[src/rtl/mem_arbiter_if.sv]
// mem_arbiter_if: bundles the fetch channel, the load/store channel and the
// shared memory port of the arbiter.
// Signals:
//   if_req/if_addr -> if_gnt/if_rvalid/if_rdata            fetch channel
//   d_req/d_we/d_addr/d_wdata/d_wstrb -> d_gnt/d_rvalid/d_rdata   data channel
//   mem_en/mem_we/mem_wstrb/mem_addr/mem_wdata -> mem_rdata       memory port
// Modports:
//   master - the arbiter: takes requests, drives grants, responses and the memory port
//   slave  - the core and the memory around it
interface mem_arbiter_if #(
    parameter int AW = 32,
    parameter int DW = 32
);
    logic          if_req;
    logic [AW-1:0] if_addr;
    logic          if_gnt;
    logic          if_rvalid;
    logic [DW-1:0] if_rdata;
    logic          d_req;
    logic          d_we;
    logic [AW-1:0] d_addr;
    logic [DW-1:0] d_wdata;
    logic [3:0]    d_wstrb;
    logic          d_gnt;
    logic          d_rvalid;
    logic [DW-1:0] d_rdata;
    logic          mem_en;
    logic          mem_we;
    logic [3:0]    mem_wstrb;
    logic [AW-1:0] mem_addr;
    logic [DW-1:0] mem_wdata;
    logic [DW-1:0] mem_rdata;

    modport master (
        input  if_req, if_addr, d_req, d_we, d_addr, d_wdata, d_wstrb, mem_rdata,
        output if_gnt, if_rvalid, if_rdata, d_gnt, d_rvalid, d_rdata,
               mem_en, mem_we, mem_wstrb, mem_addr, mem_wdata
    );

    modport slave (
        output if_req, if_addr, d_req, d_we, d_addr, d_wdata, d_wstrb, mem_rdata,
        input  if_gnt, if_rvalid, if_rdata, d_gnt, d_rvalid, d_rdata,
               mem_en, mem_we, mem_wstrb, mem_addr, mem_wdata
    );
endinterface

[src/rtl/mem_arbiter.sv]
// mem_arbiter: round-robin arbiter that shares one fixed-latency memory port
// between the fetch stage and the load/store unit, one transaction at a time.
// Ports:
//   clk   - clock, rising edge
//   rst_n - asynchronous active-low reset; every output is 0 while it is low
//   bus   - mem_arbiter_if.master: fetch and data request/response channels
//           plus the memory port
// Parameters: AW address width, DW data width (32), MEM_LAT read latency 1..4.
module mem_arbiter #(
    parameter int AW      = 32,
    parameter int DW      = 32,
    parameter int MEM_LAT = 1
) (
    input logic           clk,
    input logic           rst_n,
    mem_arbiter_if.master bus
);
    typedef enum logic {IDLE, BUSY} state_t;

    state_t     state_q, state_d;
    logic       owner_q, owner_d;
    logic       last_q, last_d;
    logic       is_wr_q, is_wr_d;
    logic [2:0] lat_cnt_q, lat_cnt_d;

    logic          d_wins, issue, done, wr;
    logic [AW-1:0] addr;
    logic [DW-1:0] wdata;

    // owner/last encode 1 = data port, 0 = fetch port; on a tie the port that
    // did not win last time goes first.
    assign d_wins = bus.d_req && !(bus.if_req && last_q);
    assign issue  = rst_n && state_q == IDLE && (bus.if_req || bus.d_req);
    assign done   = rst_n && state_q == BUSY && lat_cnt_q == 3'(MEM_LAT);
    assign wr     = issue && d_wins && bus.d_we;
    assign addr   = d_wins ? bus.d_addr : bus.if_addr;
    assign wdata  = bus.d_wdata;

    always_comb begin
        state_d   = state_q;
        owner_d   = owner_q;
        last_d    = last_q;
        is_wr_d   = is_wr_q;
        lat_cnt_d = lat_cnt_q;
        if (issue) begin
            state_d   = BUSY;
            owner_d   = d_wins;
            last_d    = d_wins;
            is_wr_d   = wr;
            lat_cnt_d = 3'd1;
        end else if (done) begin
            state_d = IDLE;
        end else if (state_q == BUSY) begin
            lat_cnt_d = lat_cnt_q + 3'd1;
        end
    end

    always_ff @(posedge clk or negedge rst_n) begin
        if (!rst_n) begin
            state_q   <= IDLE;
            owner_q   <= 1'b0;
            last_q    <= 1'b0;
            is_wr_q   <= 1'b0;
            lat_cnt_q <= 3'd0;
        end else begin
            state_q   <= state_d;
            owner_q   <= owner_d;
            last_q    <= last_d;
            is_wr_q   <= is_wr_d;
            lat_cnt_q <= lat_cnt_d;
        end
    end

    assign bus.if_gnt    = issue && !d_wins;
    assign bus.d_gnt     = issue && d_wins;
    assign bus.mem_en    = issue;
    assign bus.mem_we    = wr;
    assign bus.mem_wstrb = wr ? bus.d_wstrb : 4'b0000;
    assign bus.mem_addr  = issue ? addr : '0;
    assign bus.mem_wdata = wr ? wdata : '0;
    assign bus.if_rvalid = done && !owner_q;
    assign bus.d_rvalid  = done && owner_q;
    // Stores are acknowledged with zero data; the memory read bus is ignored.
    assign bus.if_rdata  = (done && !owner_q) ? bus.mem_rdata : '0;
    assign bus.d_rdata   = (done && owner_q && !is_wr_q) ? bus.mem_rdata : '0;
endmodule

[src/flat_wrapper.sv]
// flat-port wrapper written by rule: the top's interface ports become plain ports
module mem_arbiter_flat 
#(
    parameter int AW      = 32,
    parameter int DW      = 32,
    parameter int MEM_LAT = 1
)
  (clk, rst_n, bus_if_req, bus_if_addr, bus_d_req, bus_d_we, bus_d_addr, bus_d_wdata, bus_d_wstrb, bus_mem_rdata, bus_if_gnt, bus_if_rvalid, bus_if_rdata, bus_d_gnt, bus_d_rvalid, bus_d_rdata, bus_mem_en, bus_mem_we, bus_mem_wstrb, bus_mem_addr, bus_mem_wdata);
  mem_arbiter_if #(.AW(AW), .DW(DW)) bus_i ();
  input logic clk;
  input logic rst_n;
  input wire logic [$bits(bus_i.if_req)-1:0] bus_if_req;
  input wire logic [$bits(bus_i.if_addr)-1:0] bus_if_addr;
  input wire logic [$bits(bus_i.d_req)-1:0] bus_d_req;
  input wire logic [$bits(bus_i.d_we)-1:0] bus_d_we;
  input wire logic [$bits(bus_i.d_addr)-1:0] bus_d_addr;
  input wire logic [$bits(bus_i.d_wdata)-1:0] bus_d_wdata;
  input wire logic [$bits(bus_i.d_wstrb)-1:0] bus_d_wstrb;
  input wire logic [$bits(bus_i.mem_rdata)-1:0] bus_mem_rdata;
  output wire logic [$bits(bus_i.if_gnt)-1:0] bus_if_gnt;
  output wire logic [$bits(bus_i.if_rvalid)-1:0] bus_if_rvalid;
  output wire logic [$bits(bus_i.if_rdata)-1:0] bus_if_rdata;
  output wire logic [$bits(bus_i.d_gnt)-1:0] bus_d_gnt;
  output wire logic [$bits(bus_i.d_rvalid)-1:0] bus_d_rvalid;
  output wire logic [$bits(bus_i.d_rdata)-1:0] bus_d_rdata;
  output wire logic [$bits(bus_i.mem_en)-1:0] bus_mem_en;
  output wire logic [$bits(bus_i.mem_we)-1:0] bus_mem_we;
  output wire logic [$bits(bus_i.mem_wstrb)-1:0] bus_mem_wstrb;
  output wire logic [$bits(bus_i.mem_addr)-1:0] bus_mem_addr;
  output wire logic [$bits(bus_i.mem_wdata)-1:0] bus_mem_wdata;
  assign bus_i.if_req = bus_if_req;
  assign bus_i.if_addr = bus_if_addr;
  assign bus_i.d_req = bus_d_req;
  assign bus_i.d_we = bus_d_we;
  assign bus_i.d_addr = bus_d_addr;
  assign bus_i.d_wdata = bus_d_wdata;
  assign bus_i.d_wstrb = bus_d_wstrb;
  assign bus_i.mem_rdata = bus_mem_rdata;
  assign bus_if_gnt = bus_i.if_gnt;
  assign bus_if_rvalid = bus_i.if_rvalid;
  assign bus_if_rdata = bus_i.if_rdata;
  assign bus_d_gnt = bus_i.d_gnt;
  assign bus_d_rvalid = bus_i.d_rvalid;
  assign bus_d_rdata = bus_i.d_rdata;
  assign bus_mem_en = bus_i.mem_en;
  assign bus_mem_we = bus_i.mem_we;
  assign bus_mem_wstrb = bus_i.mem_wstrb;
  assign bus_mem_addr = bus_i.mem_addr;
  assign bus_mem_wdata = bus_i.mem_wdata;
  mem_arbiter #(.AW(AW), .DW(DW), .MEM_LAT(MEM_LAT)) u_core (.clk(clk), .rst_n(rst_n), .bus(bus_i));
endmodule
[config.mk]
export PLATFORM = asap7
export DESIGN_NAME = mem_arbiter_flat
export DESIGN_NICKNAME = d
export VERILOG_FILES = /design/src/rtl/mem_arbiter_if.sv /design/src/rtl/mem_arbiter.sv /design/src/flat_wrapper.sv
export SDC_FILE = /design/constraint.sdc
export NUM_CORES = 1
export LEC_CHECK = 0
export BUFFER_PORTS_ARGS = -buffer_cell BUFx2_ASAP7_75t_R
export CORE_MARGIN = 1
export CORE_UTILIZATION = 30
export CORNER = BC
export DETAILED_ROUTE_END_ITERATION = 10
export HOLD_SLACK_MARGIN = 15.0
export MAX_ROUTING_LAYER = M5
export PLACE_DENSITY = 0.9
export SKIP_CTS_REPAIR_TIMING = 1
export SLEW_MARGIN = 20
export SYNTH_ARGS = -nofsm -noshare
export SYNTH_HDL_FRONTEND = slang
export SYNTH_SLANG_ARGS = --single-unit
[constraint.sdc]
# times in ps, capacitances in fF
create_clock -name clk -period 245 [get_ports clk]
set_clock_uncertainty 15 [all_clocks]
set_input_delay 49 -clock clk [delete_from_list [all_inputs] [get_ports clk]]
set_output_delay 49 -clock clk [all_outputs]
set_load 5 [all_outputs]
==> impl_results.rst, run 1 <==
.. list-table::
   :header-rows: 1

   * - Metric
     - Value
   * - Total iterations of the first detailed-routing run
     - 4
   * - Violated checks
     - setup timing
   * - Total global routing overflow
     - 0
   * - Maximum number of pins on one net before global-route repair
     - 39
   * - Routed WL per cell
     - roughly 2.4 µm
   * - Count of standard-cell rows
     - 29
   * - Final Routed Wirelength
     - 1317 µm
   * - Endpoint arrival time on the critical path
     - ~190 ps
   * - Floorplan die area
     - 103.4 µm²
   * - Most frequent cells in the layout
     - BUFx2_ASAP7_75t_R, BUFx3_ASAP7_75t_R, AND2x2_ASAP7_75t_R
   * - Critical path cell sequence
     - BUFx3 > NOR2x2 > AND4x2 > BUFx6f > AND2x4 > BUFx6f
   * - Nets
     - 623
   * - Critical path class
     - reg -> out
   * - Vias in the first global route
     - 3091
   * - M2 Resource Use GR
     - 0.2142
   * - Clock-pin transition on the worst setup and hold timing paths
     - 9 ps
   * - Fraction of layout instances using a drive strength above 1
     - 0.7872
   * - Max VDD drop
     - 3.726 mV
   * - Library cell appearing most often on the critical path
     - BUFx6f_ASAP7_75t_R
   * - CP Capture Type
     - output port
   * - Final-report hold violation count
     - 0
   * - Unrepaired setup endpoints after global routing
     - true
   * - Floorplan die width
     - 10.17 µm
   * - Total instance count after detailed placement
     - 521
   * - Design Area, Final
     - between 40 and 50 µm²
   * - Num Clock Sinks
     - 6
   * - Min-Delay Path Class
     - in -> async
   * - Non-Filler Instances
     - 542
   * - Setup Viol. Count Final
     - 87
   * - Highest Clock Rate
     - 3962 MHz
   * - Placed inst area
     - between 40 and 50 µm²
   * - Root buffer cell
     - BUFx2_ASAP7_75t_R
   * - Count of distinct cell types in the synthesized netlist
     - 19
   * - Count of H-tree levels built during CTS
     - 1
   * - Fraction of synthesis flops using an asynchronous set or reset pin
     - 1.000
   * - Worst-case clock buffer depth
     - 2
   * - Seq/Total Area, Yosys
     - 0.1136
   * - I/O Buffers
     - 274
   * - Area contributors post-synth
     - AND2x2_ASAP7_75t_R, AND3x1_ASAP7_75t_R, AO32x1_ASAP7_75t_R
   * - Worst slew slack as a fraction of its limit
     - 0.6843
   * - Post-synthesis instance total
     - 196
   * - Antenna cells
     - 0
   * - GRT Overall Usage
     - 0.1492
   * - Total of warnings raised by yosys
     - 1
   * - Library cell occupying the most area in the post-synthesis netlist
     - AND2x2_ASAP7_75t_R
   * - Critical path required time
     - 181 ps
   * - Seq cells post-synth
     - 6
   * - Post-synth top flop
     - DFFASRHQNx1_ASAP7_75t_R
   * - Category of cells accounting for the largest share of critical-path delay
     - simple AND/OR/NAND/NOR gates
   * - Initial core utilization
     - 0.3156
   * - Total via count in the routed design
     - 3537
   * - RePlAce Congestion
     - ~0.66
   * - CP max stage delay
     - around 45 ps
   * - First-pass GRT wire length
     - 1503 µm
   * - Top Ports
     - 275
   * - Leakage power of the design
     - 39.53 nW
   * - Reported max-cap violation count
     - 0
   * - M3 usage
     - 0.2065
   * - First DRT Iteration DRCs
     - 124
   * - Post-route core utilization
     - 0.7563
   * - Total negative slack
     - -332.5 ps
   * - Pin slew with the least headroom to its limit
     - 101.0 ps
   * - Average cell area after synthesis
     - roughly 0.10 µm²
   * - Placeable core region
     - around 63 µm²
   * - Count of buffering cells on the critical path with inverters included
     - 3
   * - Cell with the largest stage delay on the worst path
     - DFFASRHQNx1_ASAP7_75t_R
   * - Outcome
     - finished with violations
   * - Most Used Layer, Global Route
     - M2
   * - Max-slew violation total from the final report
     - 0
   * - Area added between synthesis and finish
     - 139.6%
   * - Clock tree from TritonCTS
     - built
   * - Worst-Skew Late Latency
     - 26 ps
   * - Chip height
     - 10.17 µm
   * - Post-route minimum period
     - 252.4 ps
   * - Drc violations
     - 0
   * - Routed via count divided by cell count
     - 6.526
   * - Synthesized area
     - roughly 20 µm²
   * - Detail Route Antenna Nets
     - 0
   * - M4 capacity usage during global routing
     - 0.08098
   * - Power consumption
     - 0.0007374 W
   * - Type of element launching the critical path
     - flop
   * - Detailed placement HPWL
     - 929.6 µm
   * - Final setup margin
     - -7.396 ps
   * - TritonCTS buffer count
     - 3
   * - Period utilisation layout
     - 1.030
   * - Power Density
     - 15370 nW/µm²
   * - Area fraction of the dominant cell type after synthesis
     - 0.2840
   * - Leading cell type in the layout, fill and taps excluded
     - BUFx2_ASAP7_75t_R
   * - Max Fanout on Critical Path
     - 8
-- cell usage after synthesis, types with 2 or more instances --
library cell / number
INVx1_ASAP7_75t_R: 7
AND3x1_ASAP7_75t_R: 44
BUFx2_ASAP7_75t_R: 13
AO32x1_ASAP7_75t_R: 33
OA211x2_ASAP7_75t_R: 3
AOI21x1_ASAP7_75t_R: 4
AND2x2_ASAP7_75t_R: 65
OA21x2_ASAP7_75t_R: 2
BUFx6f_ASAP7_75t_R: 6
BUFx3_ASAP7_75t_R: 5
DFFASRHQNx1_ASAP7_75t_R: 6
-- worst paths after layout --
path	startpoint	end	slack, ps	depth (start not counted)
min reg2reg	u_core.is_wr_q	u_core.is_wr_q	35	2
min	rst_n	u_core.state_q	16	2
max in group asynchronous	rst_n	u_core.lat_cnt_q[1]	184	2
min in group clk	bus_if_req	u_core.state_q	29	3
max	u_core.state_q	bus_d_rdata[12]	-7	6
max reg2reg	u_core.state_q	u_core.owner_q	65	6
-- sequential cells by signal, indices dropped and copies added (netlist names) --
register,count
u_core.state_q,1
u_core.lat_cnt_q,3
u_core.is_wr_q,1
u_core.owner_q,1
-- power by group --
part	total (W)	switching [W]	internal (W)	leakage [nW]
Sequential	0.0000767	0.0000142	0.0000625	0.705
Combinational	0.000632	0.000323	0.000310	38.7
Clock	0.0000286	0.0000124	0.0000162	0.130
Total	0.000737	0.000349	0.000388	39.5
-- logic make-up after synthesis --
kind of cell,synth area share
other,0.002185
AOI/OAI and AO/OA,0.2491
and+or+nand+nor,0.5069
buffers and inverters,0.1282
DFF,0.1136
-- final cells by class --
class	count	area (µm²)
inverters	7	0.3062
fillers	277	15.45
repair buffers	303	26.73
flip-flops and latches	6	2.274
well taps	58	1.691
multi-input cells	159	16.49
tie cells	6	0.2624
clock buffers	3	0.2187
-- through the flow --
stage	hold slack, ps	setup slack, ps
2_1_floorplan	17.10	15.33
3_3_place_gp	31.99	5.579
3_5_place_dp	31.80	5.476
4_1_cts	15.61	-13.02
5_1_grt	15.80	-11.91
6_report	16.45	-7.396
-- layer usage --
| metal | wire length, µm | up-vias |
|---|---|---|
| M6 | 0 | 0 |
| M1 | - | 1289 |
| M7 | 0 | - |
| M2 | 392 | 1715 |
| M3 | 568 | 403 |
| M4 | 219 | 130 |
| M5 | 136 | 0 |
Power figures use the tool's default switching activity.
==> inputs of run 2 (changes only) <==
ABC_AREA = 1   (was default)
CORE_UTILIZATION = 35   (was 30)
PLACE_DENSITY = 0.85   (was 0.9)
==> impl_results.rst, run 2 <==
.. list-table::
   :header-rows: 1

   * - Metric
     - Value
   * - Outcome
     - finished with violations (unchanged)
   * - Violated checks
     - setup timing (unchanged)
   * - Area added between synthesis and finish
     - 83.24% (was 139.6%)
   * - Sw Share
     - 0.5685 (was 0.4734)
   * - Critical path cell sequence
     - OAI21x1 > BUFx3 > BUFx10 > NAND2x1 > AOI21x1 > BUFx2 (was BUFx3 > NOR2x2 > AND4x2 > BUFx6f > AND2x4 > BUFx6f)
   * - Area of combinational cells with multiple inputs
     - 25.24 µm² (was 16.49 µm²)
   * - Top register by number of flip-flops
     - u_core.lat_cnt_q (unchanged)
   * - Final setup margin
     - -10.86 ps (was -7.396 ps)
   * - Switching pwr
     - 0.0004764 W (was 0.0003491 W)
   * - Max-slew violation total from the final report
     - 0 (unchanged)
   * - Total instance count after detailed placement
     - 648 (was 521)
   * - Seq cells post-synth
     - 6 (unchanged)
   * - Root buffer cell
     - BUFx2_ASAP7_75t_R (unchanged)
   * - Leading cell type in the layout, fill and taps excluded
     - BUFx2_ASAP7_75t_R (unchanged)
   * - Post-synthesis instance total
     - 312 (was 196)
   * - I/O Buffers
     - 274 (unchanged)
   * - Unrepaired setup endpoints after global routing
     - true (unchanged)
   * - Category of cells accounting for the largest share of critical-path delay
     - buffers and inverters (was simple AND/OR/NAND/NOR gates)
   * - Count of distinct cell types in the synthesized netlist
     - 20 (was 19)
   * - Area contributors post-synth
     - NAND2x1_ASAP7_75t_R, NOR3x1_ASAP7_75t_R, AOI21x1_ASAP7_75t_R (was AND2x2_ASAP7_75t_R, AND3x1_ASAP7_75t_R, AO32x1_ASAP7_75t_R)
   * - Critical path class
     - reg -> out (unchanged)
   * - Type of element launching the critical path
     - flop (unchanged)
   * - Leakage power of the design
     - 38.25 nW (was 39.53 nW)
   * - Max Fanout on Critical Path
     - 32 (was 8)
   * - Endpoint arrival time on the critical path
     - 192 ps (was 188 ps)
   * - Clock-pin transition on the worst setup and hold timing paths
     - 9 ps (about the same)
   * - Total global routing overflow
     - 0 (unchanged)
   * - Cell Int Power
     - 0.0003616 W (was 0.0003883 W)
   * - First DRT Iteration DRCs
     - 68 (was 124)
   * - First-pass GRT wire length
     - 1840 µm (was 1503 µm)
   * - Register cell area after layout
     - 2.274 µm² (unchanged)
   * - Seq/Total Area, Yosys
     - 0.07202 (was 0.1136)
   * - Count of H-tree levels built during CTS
     - 1 (unchanged)
   * - RePlAce Congestion
     - 0.6742 (was 0.6561)
   * - Power Density
     - 14480 nW/µm² (was 15370 nW/µm²)
   * - Count of buffering cells on the critical path with inverters included
     - 3 (unchanged)
   * - Worst slew slack as a fraction of its limit
     - 0.7144 (was 0.6843)
   * - Total of warnings raised by yosys
     - 1 (unchanged)
   * - Critical path required time
     - 181 ps (about the same)
   * - Clock tree from TritonCTS
     - built (unchanged)
   * - Routed WL per cell
     - 1.925 µm (was 2.430 µm)
   * - Detail Route Antenna Nets
     - 0 (unchanged)
   * - Detailed placement HPWL
     - 1058 µm (was 929.6 µm)
   * - Worst-case clock buffer depth
     - 2 (unchanged)
   * - Highest Clock Rate
     - 3908 MHz (was 3962 MHz)
   * - Num Clock Sinks
     - 6 (unchanged)
   * - Placed inst area
     - 53.60 µm² (was 40.98 µm²)
   * - Reported max-cap violation count
     - 0 (unchanged)
   * - Floorplan die width
     - 11.50 µm (was 10.17 µm)
   * - Most frequent cells in the layout
     - BUFx2_ASAP7_75t_R, NAND2x1_ASAP7_75t_R, INVx1_ASAP7_75t_R (was BUFx2_ASAP7_75t_R, BUFx3_ASAP7_75t_R, AND2x2_ASAP7_75t_R)
   * - Wire length on M4
     - 255 µm (was 219 µm)
   * - Pin slew with the least headroom to its limit
     - 91.39 ps (was 101.0 ps)
   * - Synthesized area
     - 31.58 µm² (was 20.02 µm²)
   * - Floorplan die area
     - 132.2 µm² (was 103.4 µm²)
   * - TritonCTS buffer count
     - 3 (unchanged)
   * - Wire length on M2
     - 415 µm (was 392 µm)
   * - Power consumption
     - 0.0008380 W (was 0.0007374 W)
   * - Period utilisation layout
     - 1.044 (was 1.030)
   * - Total negative slack
     - -353.4 ps (was -332.5 ps)
   * - Maximum number of pins on one net before global-route repair
     - 49 (was 39)
   * - Most common cell in the netlist
     - NAND2x1_ASAP7_75t_R (was AND2x2_ASAP7_75t_R)
   * - Final Routed Wirelength
     - 1278 µm (was 1317 µm)
   * - Count of standard-cell rows
     - 34 (was 29)
   * - Flip-flop count of the largest register, all copies and words added
     - 3 (unchanged)
   * - Initial core utilization
     - 0.3640 (was 0.3156)
   * - Routed via count divided by cell count
     - 5.941 (was 6.526)
   * - Detail Route M3 WL
     - 526 µm (was 568 µm)
   * - Final-report hold violation count
     - 0 (unchanged)
   * - Cell with the largest stage delay on the worst path
     - DFFASRHQNx1_ASAP7_75t_R (unchanged)
   * - Post-synth top flop
     - DFFASRHQNx1_ASAP7_75t_R (unchanged)
   * - Nets
     - 735 (was 623)
   * - Total iterations of the first detailed-routing run
     - 3 (was 4)
   * - Fillcell total
     - 407 (was 277)
   * - Non-Filler Instances
     - 664 (was 542)
   * - Synth top cells by count
     - NAND2x1_ASAP7_75t_R, INVx1_ASAP7_75t_R, AND4x1_ASAP7_75t_R (was AND2x2_ASAP7_75t_R, AND3x1_ASAP7_75t_R, AO32x1_ASAP7_75t_R)
   * - CP max stage delay
     - 44 ps (was 45 ps)
   * - GRT Overall Usage
     - 0.1368 (was 0.1492)
   * - Library cell occupying the most area in the post-synthesis netlist
     - NAND2x1_ASAP7_75t_R (was AND2x2_ASAP7_75t_R)
   * - Chip height
     - 11.50 µm (was 10.17 µm)
   * - Top Ports
     - 275 (unchanged)
   * - Fraction of synthesis flops using an asynchronous set or reset pin
     - 1.000 (unchanged)
   * - Post-route minimum period
     - 255.9 ps (was 252.4 ps)
   * - Max VDD drop
     - 4.242 mV (was 3.726 mV)
   * - Vias in the first global route
     - 3868 (was 3091)
   * - Total via count in the routed design
     - 3945 (was 3537)
   * - Worst-Skew Late Latency
     - 26 ps (about the same)
   * - Setup Viol. Count Final
     - 97 (was 87)
   * - Design Area, Final
     - 57.87 µm² (was 47.97 µm²)
   * - Drc violations
     - 0 (unchanged)
   * - Area fraction of the dominant cell type after synthesis
     - 0.2105 (was 0.2840)
   * - Fraction of layout instances using a drive strength above 1
     - 0.5621 (was 0.7872)
   * - Share of power burned in combinational logic
     - 0.875 (was 0.857)
   * - Average cell area after synthesis
     - 0.1012 µm² (was 0.1021 µm²)
   * - Clock power frac
     - 0.034 (was 0.039)
   * - Register share of total power
     - 0.091 (was 0.104)
   * - Place WS
     - -0.09251 ps (was 5.476 ps)
   * - Placeable core region
     - 86.75 µm² (was 63.42 µm²)
   * - Antenna cells
     - 0 (unchanged)
   * - Min-Delay Path Class
     - in -> async (unchanged)
   * - CP Capture Type
     - output port (unchanged)
run 2: cell count changes in the layout (fill, tap and decap cells not counted), sizes merged, moves of 34 or more:
cell | previous run | this run
NOR2 | 1 | 35
AND2 | 66 | 1
NAND2 | 1 | 76
AND4 | 1 | 36
INV | 7 | 48
AND3 | 44 | 0
run 2: power by group through the flow:
stage          Combinational, W  Sequential [W]  Clock [W]
2_1_floorplan          0.000479       0.0000826          0
3_3_place_gp           0.000636       0.0000791          0
3_5_place_dp           0.000643       0.0000797          0
4_1_cts                0.000645       0.0000790  0.0000289
5_1_grt                0.000758       0.0000773  0.0000308
6_report               0.000733       0.0000766  0.0000285
run 2: final cells by class:
cell class | count | share of cell area
inverter | 48 | 0.03729
sequential | 6 | 0.03930
timing repair buffer | 307 | 0.4447
tie | 6 | 0.004535
multi-input combinational | 226 | 0.4361
clock buffer | 3 | 0.003779
tap | 68 | 0.03427
run 2: cell families (layout without fill, tap and decap cells):
| family | count (synthesis) | after routing | share of synthesized area |
|---|---|---|---|
| AOI/OAI and AO/OA | 40 | 40 | 0.1473 |
| xor gates and xnor gates | 2 | 2 | 0.01016 |
| buffers and inverters | 79 | 358 | 0.1560 |
| DFF | 6 | 6 | 0.07202 |
| other | 1 | 6 | 0.001385 |
| and+or+nand+nor | 184 | 184 | 0.6131 |
run 2: layer usage:
| layer | GRT usage | vias up | share of wire |
|---|---|---|---|
| M1 | - | 1564 | - |
| M2 | 0.2047 | 1913 | 0.32 |
| M3 | 0.1837 | 383 | 0.41 |
| M4 | 0.09085 | 85 | 0.20 |
| M5 | 0.04359 | 0 | 0.064 |
| M6 | - | 0 | 0 |
| M7 | - | - | 0 |
run 2: worst reg2reg max path, stage delays in order, from the launching register on:
cell and delay, ps:
DFFASRHQNx1_ASAP7_75t_R 49, INVx2_ASAP7_75t_R 14, NOR2x1_ASAP7_75t_R 22, INVx2_ASAP7_75t_R 18, BUFx3_ASAP7_75t_R 24, BUFx3_ASAP7_75t_R 19
NAND2x1_ASAP7_75t_R 8, OAI21x1_ASAP7_75t_R 9
run 2: worst paths after layout:
kind,start,end,slack [ps],cells after the start
min,rst_n,u_core.lat_cnt_q[2],18,2
min reg2reg,u_core.is_wr_q,u_core.is_wr_q,38,3
max,u_core.owner_q,bus_mem_addr[19],-11,6
max in group asynchronous,rst_n,u_core.state_q,182,2
max reg2reg,u_core.state_q,u_core.lat_cnt_q[2],53,7
min in group clk,u_core.is_wr_q,u_core.is_wr_q,38,3
run 2: stage by stage:
step                        util  hold slack, ps
after floorplan                -           17.10
after global placement    0.6178           37.41
after CTS                 0.6203           3.856
after global routing      0.6671           18.39
final                     0.6671           18.36
after detailed placement  0.6178           37.44
==> inputs of run 3 (changes only) <==
MAX_ROUTING_LAYER = default   (was M5)
==> impl_results.rst, run 3 (synthesis results as in run 2) <==
.. list-table::
   :header-rows: 1

   * - Metric
     - Value
   * - Leakage power of the design
     - 41.39 nW (was 38.25 nW)
   * - Min-Delay Path Class
     - in -> async (unchanged)
   * - GRT Overall Usage
     - 0.1062 (was 0.1368)
   * - RePlAce Congestion
     - 0.6137 (was 0.6742)
   * - Worst slew slack as a fraction of its limit
     - 0.7183 (was 0.7144)
   * - End of the worst register-to-register path
     - u_core.owner_q (was u_core.lat_cnt_q[2])
   * - Max-slew violation total from the final report
     - 0 (unchanged)
   * - Unrepaired setup endpoints after global routing
     - true (unchanged)
   * - Num Clock Sinks
     - 6 (unchanged)
   * - First DRT Iteration DRCs
     - 70 (was 68)
   * - Flip-flop count of the largest register, all copies and words added
     - 3 (unchanged)
   * - Pin slew with the least headroom to its limit
     - 90.14 ps (was 91.39 ps)
   * - Total via count in the routed design
     - 3985 (was 3945)
   * - Top Ports
     - 275 (unchanged)
   * - Max Fanout on Critical Path
     - 20 (was 32)
   * - Worst-Skew Late Latency
     - 26 ps (about the same)
   * - Place WS
     - 1.297 ps (was -0.09251 ps)
   * - Initial core utilization
     - 0.3640 (unchanged)
   * - Most frequent cells in the layout
     - BUFx2_ASAP7_75t_R, BUFx3_ASAP7_75t_R, NAND2x1_ASAP7_75t_R (was BUFx2_ASAP7_75t_R, NAND2x1_ASAP7_75t_R, INVx1_ASAP7_75t_R)
   * - Endpoint arrival time on the critical path
     - 192 ps (about the same)
   * - Detailed placement HPWL
     - 1068 µm (was 1058 µm)
   * - Placeable core region
     - 86.75 µm² (unchanged)
   * - Power consumption
     - 0.0008744 W (was 0.0008380 W)
   * - First-pass GRT wire length
     - 1867 µm (was 1840 µm)
   * - Total negative slack
     - -631.0 ps (was -353.4 ps)
   * - Routed WL per cell
     - 1.896 µm (was 1.925 µm)
   * - Violated checks
     - setup timing (unchanged)
   * - Category of cells accounting for the largest share of critical-path delay
     - buffers and inverters (unchanged)
   * - Total iterations of the first detailed-routing run
     - 4 (was 3)
   * - Routed via count divided by cell count
     - 5.948 (was 5.941)
   * - Type of element launching the critical path
     - flop (unchanged)
   * - Final-report hold violation count
     - 0 (unchanged)
   * - Total global routing overflow
     - 0 (unchanged)
   * - Setup Viol. Count Final
     - 127 (was 97)
   * - Post-route minimum period
     - 255.5 ps (was 255.9 ps)
   * - Nets
     - 741 (was 735)
   * - Top register by number of flip-flops
     - u_core.lat_cnt_q (unchanged)
   * - Highest Clock Rate
     - 3914 MHz (was 3908 MHz)
   * - Fraction of layout instances using a drive strength above 1
     - 0.5681 (was 0.5621)
   * - Placed inst area
     - 53.65 µm² (was 53.60 µm²)
   * - Critical path cell sequence
     - INVx2 > BUFx3 > NOR2x2 > BUFx10 > AND4x1 > BUFx2 (was OAI21x1 > BUFx3 > BUFx10 > NAND2x1 > AOI21x1 > BUFx2)
   * - Start of the worst register-to-register path
     - u_core.state_q (unchanged)
   * - Max VDD drop
     - 4.820 mV (was 4.242 mV)
   * - CP Capture Type
     - output port (unchanged)
   * - Critical path required time
     - 181 ps (about the same)
   * - Clock-pin transition on the worst setup and hold timing paths
     - 9 ps (about the same)
   * - Drc violations
     - 0 (unchanged)
   * - Floorplan die area
     - 132.2 µm² (unchanged)
   * - Count of H-tree levels built during CTS
     - 1 (unchanged)
   * - Final setup margin
     - -10.52 ps (was -10.86 ps)
   * - Number of cells on the worst reg-to-reg path
     - 6 (was 7)
   * - Vias in the first global route
     - 3879 (was 3868)
   * - Antenna cells
     - 0 (unchanged)
   * - Root buffer cell
     - BUFx2_ASAP7_75t_R (unchanged)
   * - Reg2Reg Setup Slack
     - 69 ps (was 53 ps)
   * - I/O Buffers
     - 274 (unchanged)
   * - Final Routed Wirelength
     - 1270 µm (was 1278 µm)
   * - Outcome
     - finished with violations (unchanged)
   * - CP max stage delay
     - 49 ps (was 44 ps)
   * - Clock tree from TritonCTS
     - built (unchanged)
   * - Design Area, Final
     - 59.33 µm² (was 57.87 µm²)
   * - Count of buffering cells on the critical path with inverters included
     - 4 (was 3)
   * - Chip height
     - 11.50 µm (unchanged)
   * - Maximum number of pins on one net before global-route repair
     - 41 (was 49)
   * - Floorplan die width
     - 11.50 µm (unchanged)
   * - Non-Filler Instances
     - 670 (was 664)
   * - Leading cell type in the layout, fill and taps excluded
     - BUFx2_ASAP7_75t_R (unchanged)
   * - Period utilisation layout
     - 1.043 (was 1.044)
   * - Power Density
     - 14740 nW/µm² (was 14480 nW/µm²)
   * - Count of standard-cell rows
     - 34 (unchanged)
   * - Total instance count after detailed placement
     - 648 (unchanged)
   * - Worst-case clock buffer depth
     - 2 (unchanged)
   * - TritonCTS buffer count
     - 3 (unchanged)
   * - Reported max-cap violation count
     - 0 (unchanged)
   * - Critical path class
     - reg -> out (unchanged)
   * - Area added between synthesis and finish
     - 87.86% (was 83.24%)
   * - Detail Route Antenna Nets
     - 0 (unchanged)
   * - Cell with the largest stage delay on the worst path
     - DFFASRHQNx1_ASAP7_75t_R (unchanged)
run 3: cell count changes in the layout (fill, tap and decap cells not counted), sizes merged:
cell	change
BUF	+6
run 3: how the worst max path moves through the flow:
| stage | depth (start not counted) | startpoint | slack [ps] | to |
|---|---|---|---|---|
| after detailed placement | 6 | rst_n | 1 | bus_mem_wdata[8] |
| after global placement | 7 | rst_n | 4 | bus_mem_we |
| final | 6 | u_core.state_q | -11 | bus_mem_wdata[3] |
| after global routing | 6 | u_core.state_q | -17 | bus_if_rdata[2] |
| after floorplan | 6 | u_core.lat_cnt_q[0] | 17 | bus_if_rdata[20] |
| after CTS | 6 | u_core.state_q | -20 | bus_mem_we |
run 3: cell type report:
cell class | count | area (µm²)
Sequential cell | 6 | 2.274
Clock buffer | 3 | 0.2187
Timing Repair Buffer | 313 | 27.24
Multi-Input combinational cell | 226 | 25.11
Tap cell | 68 | 1.983
Tie cell | 6 | 0.2624
Fill cell | 430 | 27.43
Inverter | 48 | 2.245
run 3: power breakdown:
| part | switching, W | total (W) | internal, W |
|---|---|---|---|
| logic | 0.000453 | 0.000766 | 0.000313 |
| registers | 0.0000170 | 0.0000798 | 0.0000628 |
| clock network | 0.0000126 | 0.0000289 | 0.0000162 |
| total | 0.000483 | 0.000874 | 0.000392 |
run 3: metal layers:
layer  vias to the layer above  GRT usage  part of all wire  routed length [µm]
M4                          85    0.09623              0.21                 270
M1                        1577          -                 -                   -
M2                        1925     0.2003              0.30                 382
M7                           -          0                 0                   0
M5                           0    0.04760             0.067                  85
M3                         398     0.1855              0.42                 531
M6                           0          0                 0                   0
run 3: per-stage QoR:
| step | utilization | hold slack, ps |
|---|---|---|
| after floorplan | - | 17.10 |
| after global placement | 0.6185 | 37.86 |
| after detailed placement | 0.6185 | 37.97 |
| after CTS | 0.6210 | 4.297 |
| after global routing | 0.6839 | 18.46 |
| final | 0.6839 | 17.84 |
